`config.mk`:
```
export PLATFORM = asap7
export DESIGN_NAME = fb_swap_ctrl
export DESIGN_NICKNAME = d
export VERILOG_FILES = /design/src/rtl/fb_swap_pkg.sv /design/src/rtl/fb_addr_lut.sv /design/src/rtl/fb_swap_ctrl.sv
export SDC_FILE = /design/constraint.sdc
export NUM_CORES = 1
export LEC_CHECK = 0
export ABC_CLOCK_PERIOD_IN_PS = 515
export BUFFER_PORTS_ARGS = -buffer_cell BUFx2_ASAP7_75t_R
export CAP_MARGIN = 20
export CORE_MARGIN = 1
export CORE_UTILIZATION = 50
export CORNER = WC
export DETAILED_ROUTE_END_ITERATION = 7
export GPL_ROUTABILITY_DRIVEN = 0
export PLACE_DENSITY = 0.92
export REMOVE_ABC_BUFFERS = 1
export SLEW_MARGIN = 20
export SYNTH_ARGS = -nofsm -noshare
export SYNTH_HDL_FRONTEND = slang
export SYNTH_SLANG_ARGS = --single-unit
```
`constraint.sdc`:
```
# times in ps, capacitances in fF
create_clock -name clk -period 515 [get_ports clk]
set_input_delay 51.5 -clock clk [delete_from_list [all_inputs] [get_ports clk]]
set_output_delay 51.5 -clock clk [all_outputs]
set_load 5 [all_outputs]
```
`src/rtl/fb_swap_pkg.sv`:
```
// Shared types for the framebuffer swap controller.
// Buffer count follows FB_TRIPLE_BUFFER_EN (3 when defined, else 2).
package fb_swap_pkg;

    typedef logic [1:0] fb_idx_t;

    typedef enum logic {
        RENDER  = 1'b0,
        PENDING = 1'b1
    } fb_state_t;

`ifdef FB_TRIPLE_BUFFER_EN
    localparam int FB_NUM_BUFS = 3;
`else
    localparam int FB_NUM_BUFS = 2;
`endif

endpackage

```
`src/rtl/fb_addr_lut.sv`:
```
// Buffer index to DRAM byte address, from elaborated constants.
// Indices beyond the configured buffer count fall back to buffer 0.
module fb_addr_lut
    import fb_swap_pkg::*;
#(
    parameter logic [31:0] FB_BASE   = 32'h0010_0000,
    parameter logic [31:0] FB_STRIDE = 32'h000E_A600
) (
    input  fb_idx_t     i_idx,
    output logic [31:0] o_addr
);

    localparam logic [31:0] A0 = FB_BASE;
    localparam logic [31:0] A1 = FB_BASE + FB_STRIDE;
    localparam logic [31:0] A2 = FB_BASE + (FB_STRIDE << 1);

    // constant lookup, no multiplier
    always_comb begin
        o_addr = A0;
        unique case (i_idx)
            2'd1:    o_addr = A1;
            2'd2:    o_addr = (FB_NUM_BUFS > 2) ? A2 : A0;
            default: o_addr = A0;
        endcase
    end

endmodule

```
`src/rtl/fb_swap_ctrl.sv`:
```
// Framebuffer swap controller: swaps commit only on frame-load pulses.
// Define FB_TRIPLE_BUFFER_EN for triple buffering (renderer never stalls).
module fb_swap_ctrl
    import fb_swap_pkg::*;
#(
    parameter logic [31:0] FB_BASE   = 32'h0010_0000,
    parameter logic [31:0] FB_STRIDE = 32'h000E_A600,
    parameter int          CNT_W     = 16
) (
    input  logic             clk,
    input  logic             rst,
    input  logic             start_new,
    input  logic             render_done,
    output logic [31:0]      fb_addr,
    output logic [31:0]      back_addr,
    output logic             back_valid,
    output logic             swap_done,
    output logic [CNT_W-1:0] frame_count,
    output logic [CNT_W-1:0] drop_count
);

    fb_state_t        r_state;
    fb_idx_t          r_front;
    fb_idx_t          r_back;
    fb_idx_t          r_pend;
    logic [31:0]      r_fb_addr;
    logic [31:0]      r_back_addr;
    logic             r_back_valid;
    logic             r_swap_done;
    logic [CNT_W-1:0] r_frame_cnt;
    logic [CNT_W-1:0] r_drop_cnt;

    fb_state_t        w_state;
    fb_idx_t          w_front;
    fb_idx_t          w_back;
    fb_idx_t          w_pend;
    fb_idx_t          w_fb_idx;
    logic             w_swap;
    logic             w_drop;
    logic [31:0]      w_fb_addr;
    logic [31:0]      w_back_addr;

`ifdef FB_TRIPLE_BUFFER_EN
    fb_idx_t          r_spare;
    fb_idx_t          w_spare;
`endif

    // start_new acts on pre-cycle state, then render_done on the result
    always_comb begin
        w_swap  = start_new && (r_state == PENDING);
        w_state = r_state;
        w_front = r_front;
        w_back  = r_back;
        w_pend  = r_pend;
        w_drop  = 1'b0;
`ifdef FB_TRIPLE_BUFFER_EN
        w_spare = r_spare;
`endif
        if (w_swap) begin
            w_front = r_pend;
            w_state = RENDER;
`ifdef FB_TRIPLE_BUFFER_EN
            w_spare = r_front;
`else
            w_back  = r_front;
`endif
        end
        if (render_done) begin
`ifdef FB_TRIPLE_BUFFER_EN
            w_pend = w_back;
            if (w_state == PENDING) begin
                w_back = r_pend;
                w_drop = 1'b1;
            end else begin
                w_back = w_spare;
            end
            w_state = PENDING;
`else
            if (w_state == PENDING) begin
                w_drop = 1'b1;
            end else begin
                w_pend  = w_back;
                w_state = PENDING;
            end
`endif
        end
        w_fb_idx = (w_state == PENDING) ? w_pend : w_front;
    end

    fb_addr_lut #(
        .FB_BASE   (FB_BASE),
        .FB_STRIDE (FB_STRIDE)
    ) u_fb_lut (
        .i_idx  (w_fb_idx),
        .o_addr (w_fb_addr)
    );

    fb_addr_lut #(
        .FB_BASE   (FB_BASE),
        .FB_STRIDE (FB_STRIDE)
    ) u_back_lut (
        .i_idx  (w_back),
        .o_addr (w_back_addr)
    );

    // swap FSM with registered outputs and wrapping counters
    always_ff @(posedge clk or posedge rst) begin
        if (rst) begin
            r_state      <= RENDER;
            r_front      <= 2'd0;
            r_back       <= 2'd1;
            r_pend       <= 2'd0;
            r_fb_addr    <= FB_BASE;
            r_back_addr  <= FB_BASE + FB_STRIDE;
            r_back_valid <= 1'b1;
            r_swap_done  <= 1'b0;
            r_frame_cnt  <= '0;
            r_drop_cnt   <= '0;
`ifdef FB_TRIPLE_BUFFER_EN
            r_spare      <= 2'd2;
`endif
        end else begin
            r_state      <= w_state;
            r_front      <= w_front;
            r_back       <= w_back;
            r_pend       <= w_pend;
            r_fb_addr    <= w_fb_addr;
            r_back_addr  <= w_back_addr;
`ifdef FB_TRIPLE_BUFFER_EN
            r_spare      <= w_spare;
            r_back_valid <= 1'b1;
`else
            r_back_valid <= (w_state == RENDER);
`endif
            r_swap_done  <= w_swap;
            r_frame_cnt  <= r_frame_cnt + {{(CNT_W-1){1'b0}}, start_new};
            r_drop_cnt   <= r_drop_cnt + {{(CNT_W-1){1'b0}}, w_drop};
        end
    end

    assign fb_addr     = r_fb_addr;
    assign back_addr   = r_back_addr;
    assign back_valid  = r_back_valid;
    assign swap_done   = r_swap_done;
    assign frame_count = r_frame_cnt;
    assign drop_count  = r_drop_cnt;

endmodule

```
==> results.ini <==
[setup_path]
timing.rr.end = frame_count[15]
critical_path_class = reg2reg
crit_chain = OR2x2 > OR4x1 > OR5x1 > OR5x1 > XNOR2x2
crit_arrival_ps = 541
crit_path_end_kind = flip-flop
worstPathRequired_ps = 571
ff2ff_setup_slack_ps = 30
crit_fanout = 5
cp-start-kind = flip-flop
cp_common_cell = OR5x1
critPathSlowestCell = DFFASRHQNx1
slowest_delay_ps = 115
r2r_cells = 5
r2r-start = frame_count[0]

[worst_hold_path]
min_path_cells = 2
min_to = frame_count[0]
min_from = start_new
min_path_type = in2reg

[cts]
clock_latency_ps = 79
path_clk_slew_ps = 55
numCtsBuffers = 5
cts_root_buf = BUFx2
cts.sinks = 43
cts_tree = done
cts_max_path_buffers = 2
h-tree-depth = 2
cts_resized = 0
cts_setup_buffers = 0

[yosys]
yosysWarnings = 1
synthCells = 244
syn_area_um2 = 33.71
seq_area_frac_synth_pct = 48.36
synth_cell_type_count = 23
ys_ff_latch = 43
synth.avg_cell_area_um2 = 0.1382

[route]
wl_m4_um = 84
wirelength_m2_um = 159
first_iter_violations = 50
first_pass_iters = 4
drt-total-wl_um = 561
drc = 0
via_count = 2127
ant_nets = 0
wl_m3_um = 260
via_per_inst = 5.331
drt-wirelength-per-cell_um = 1.406

[sta]
report.final.slew_viol_count = 0
worst_pin_slew_ps = 91.24
min_period_ps = 485.3
rsz0062_at_grt = no
timing.fmax_mhz = 2060
setup_tns_ps = 0
hold_viol = 0
maxSlewHeadroom_pct = 71.49
fin_crit_sh_pct = 94.24
skew_ps = 9.229
final-setup-viol-count = 0

[placement]
post-place-cells = 388
hpwlAfterDp_um = 463.4
numPortBuffers = 51

[floorplan]
core_um2 = 66.05
ios = 102
die_y_um = 10.21
rows = 30
start_util_pct = 51.04
die_w_um = 10.21
die_area_um2 = 104.2

[run_status]
status = finished clean

[grt]
grtUsageTotal_pct = 6.511
grt.overflow.total = 0
grt_pass1_wl_um = 864
grt_max_degree = 36
first_global_vias = 2013

[finish]
fin_cells = 399
syn_to_final_growth_pct = 18.47
n_antenna_cell = 0
layout.nets = 343
drive_above_1_share_pct = 30.38

[power]
p_leak_nw = 337.0
max-vdd-ir-drop_uv = 1660
p_per_area_mw_per_mm2 = 6767

[job]
drv_cap = 0

==> per-stage QoR <==
step                      instance area, µm²  setup slack (ps)  hold slack (ps)  total power [W]  util [%]
after detailed placement               38.93             40.18            92.13        0.0002389     58.94
after CTS                              39.44             30.47            21.57        0.0002706     59.71
after global placement                 38.93             45.68            90.81        0.0002371     58.94
after global routing                   39.93             20.92            19.23        0.0002799     60.46
after floorplan                        33.01             43.92            70.93        0.0002069         -
final                                  39.93             29.66            26.01        0.0002702     60.46
==> layout make-up <==
cell class | count | area (µm²)
Fill cell | 357 | 26.11
Sequential cell | 43 | 16.30
Multi-Input combinational cell | 92 | 10.76
Timing Repair Buffer | 61 | 4.651
Tie cell | 93 | 4.068
Inverter | 43 | 1.895
Tap cell | 60 | 1.750
Clock buffer | 6 | 0.4374
Clock inverter | 1 | 0.07290
==> worst max path at each step <==
stage,from,endpoint,slack (ps),depth (start not counted)
final,frame_count[0],frame_count[15],30,5
after global routing,frame_count[0],frame_count[15],21,5
after CTS,frame_count[0],frame_count[15],30,5
after detailed placement,frame_count[0],frame_count[15],40,5
after global placement,frame_count[0],frame_count[15],46,5
after floorplan,drop_count[2],drop_count[12],44,5
==> registers in the layout (all words and copies together) (netlist names), 2 cells and up <==
register / flops
drop_count: 16
r_front: 2
r_back: 2
r_pend: 2
frame_count: 16
==> power breakdown <==
part / leakage, nW / internal (W) / switching, W
clock: 6.72 / 0.00000994 / 0.0000230
sequential: 109 / 0.0000938 / 0.0000172
combinational: 222 / 0.0000493 / 0.0000766
==> synthesized netlist by cell type (all sizes together) <==
cell type | count | area, µm²
NAND2 | 1 | 0.08748
OR5 | 6 | 0.6998
AO32 | 2 | 0.2333
NOR2 | 7 | 0.6124
AOI21 | 3 | 0.3499
AND2 | 7 | 0.6124
BUF | 64 | 4.680
AO21 | 5 | 0.4374
INV | 43 | 1.881
OA21 | 2 | 0.2041
OR4 | 11 | 1.123
AND3 | 5 | 0.4374
DFFASRHQN | 43 | 16.30
OR3 | 6 | 0.5249
AND4 | 2 | 0.2041
XNOR2 | 25 | 4.068
TIELO | 1 | 0.04374
OAI21 | 4 | 0.4666
OR2 | 4 | 0.3499
AOI211 | 2 | 0.3499
TIEHI | 1 | 0.04374
==> cell families after synthesis <==
group / count (synthesis) / share of synthesized area, %
buffers and inverters: 107 / 19.46
AND/OR/NAND/NOR: 49 / 13.80
flip-flops: 43 / 48.36
XOR/XNOR: 25 / 12.07
AO/OA/AOI/OAI: 18 / 6.055
other: 2 / 0.2595
==> critical path, delay by kind of cell (launching register included) <==
kind             cells  cell delay [ps]
AND/OR/NAND/NOR      4              301
flip-flops           1              115
XOR/XNOR             1               46
==> per-layer routing <==
metal	GRT usage, %	share of wire (%)
M6	0	0
M7	0	0
M3	12.57	46
M4	3.886	15
M2	12.21	28
M5	3.628	10
==> layout by cell type (no fill, tap or decap) <==
master / n
BUFx2: 65
TIELOx1: 48
TIEHIx1: 45
DFFASRHQNx1: 43
INVx1: 42
XNOR2x2: 21
OR4x1: 11
NOR2x1: 7
AND2x2: 7
OR5x1: 6
OR3x1: 6
AO21x1: 5
AND3x1: 5
OR2x2: 4
XNOR2x1: 4
OAI21x1: 4
AOI21x1: 3
OA21x2: 2
AO32x1: 2
AND4x1: 2
AOI211x1: 2
NAND2x1: 1
INVx2: 1
INVx3: 1
BUFx6f: 1
BUFx10: 1
==> repair_timing <==
action,in CTS,in global routing
hold endpoints to repair,0,10
endpoints found under the setup margin,0,0
hold buffers,0,2
No activity file was read; power rests on OpenSTA's default activity.
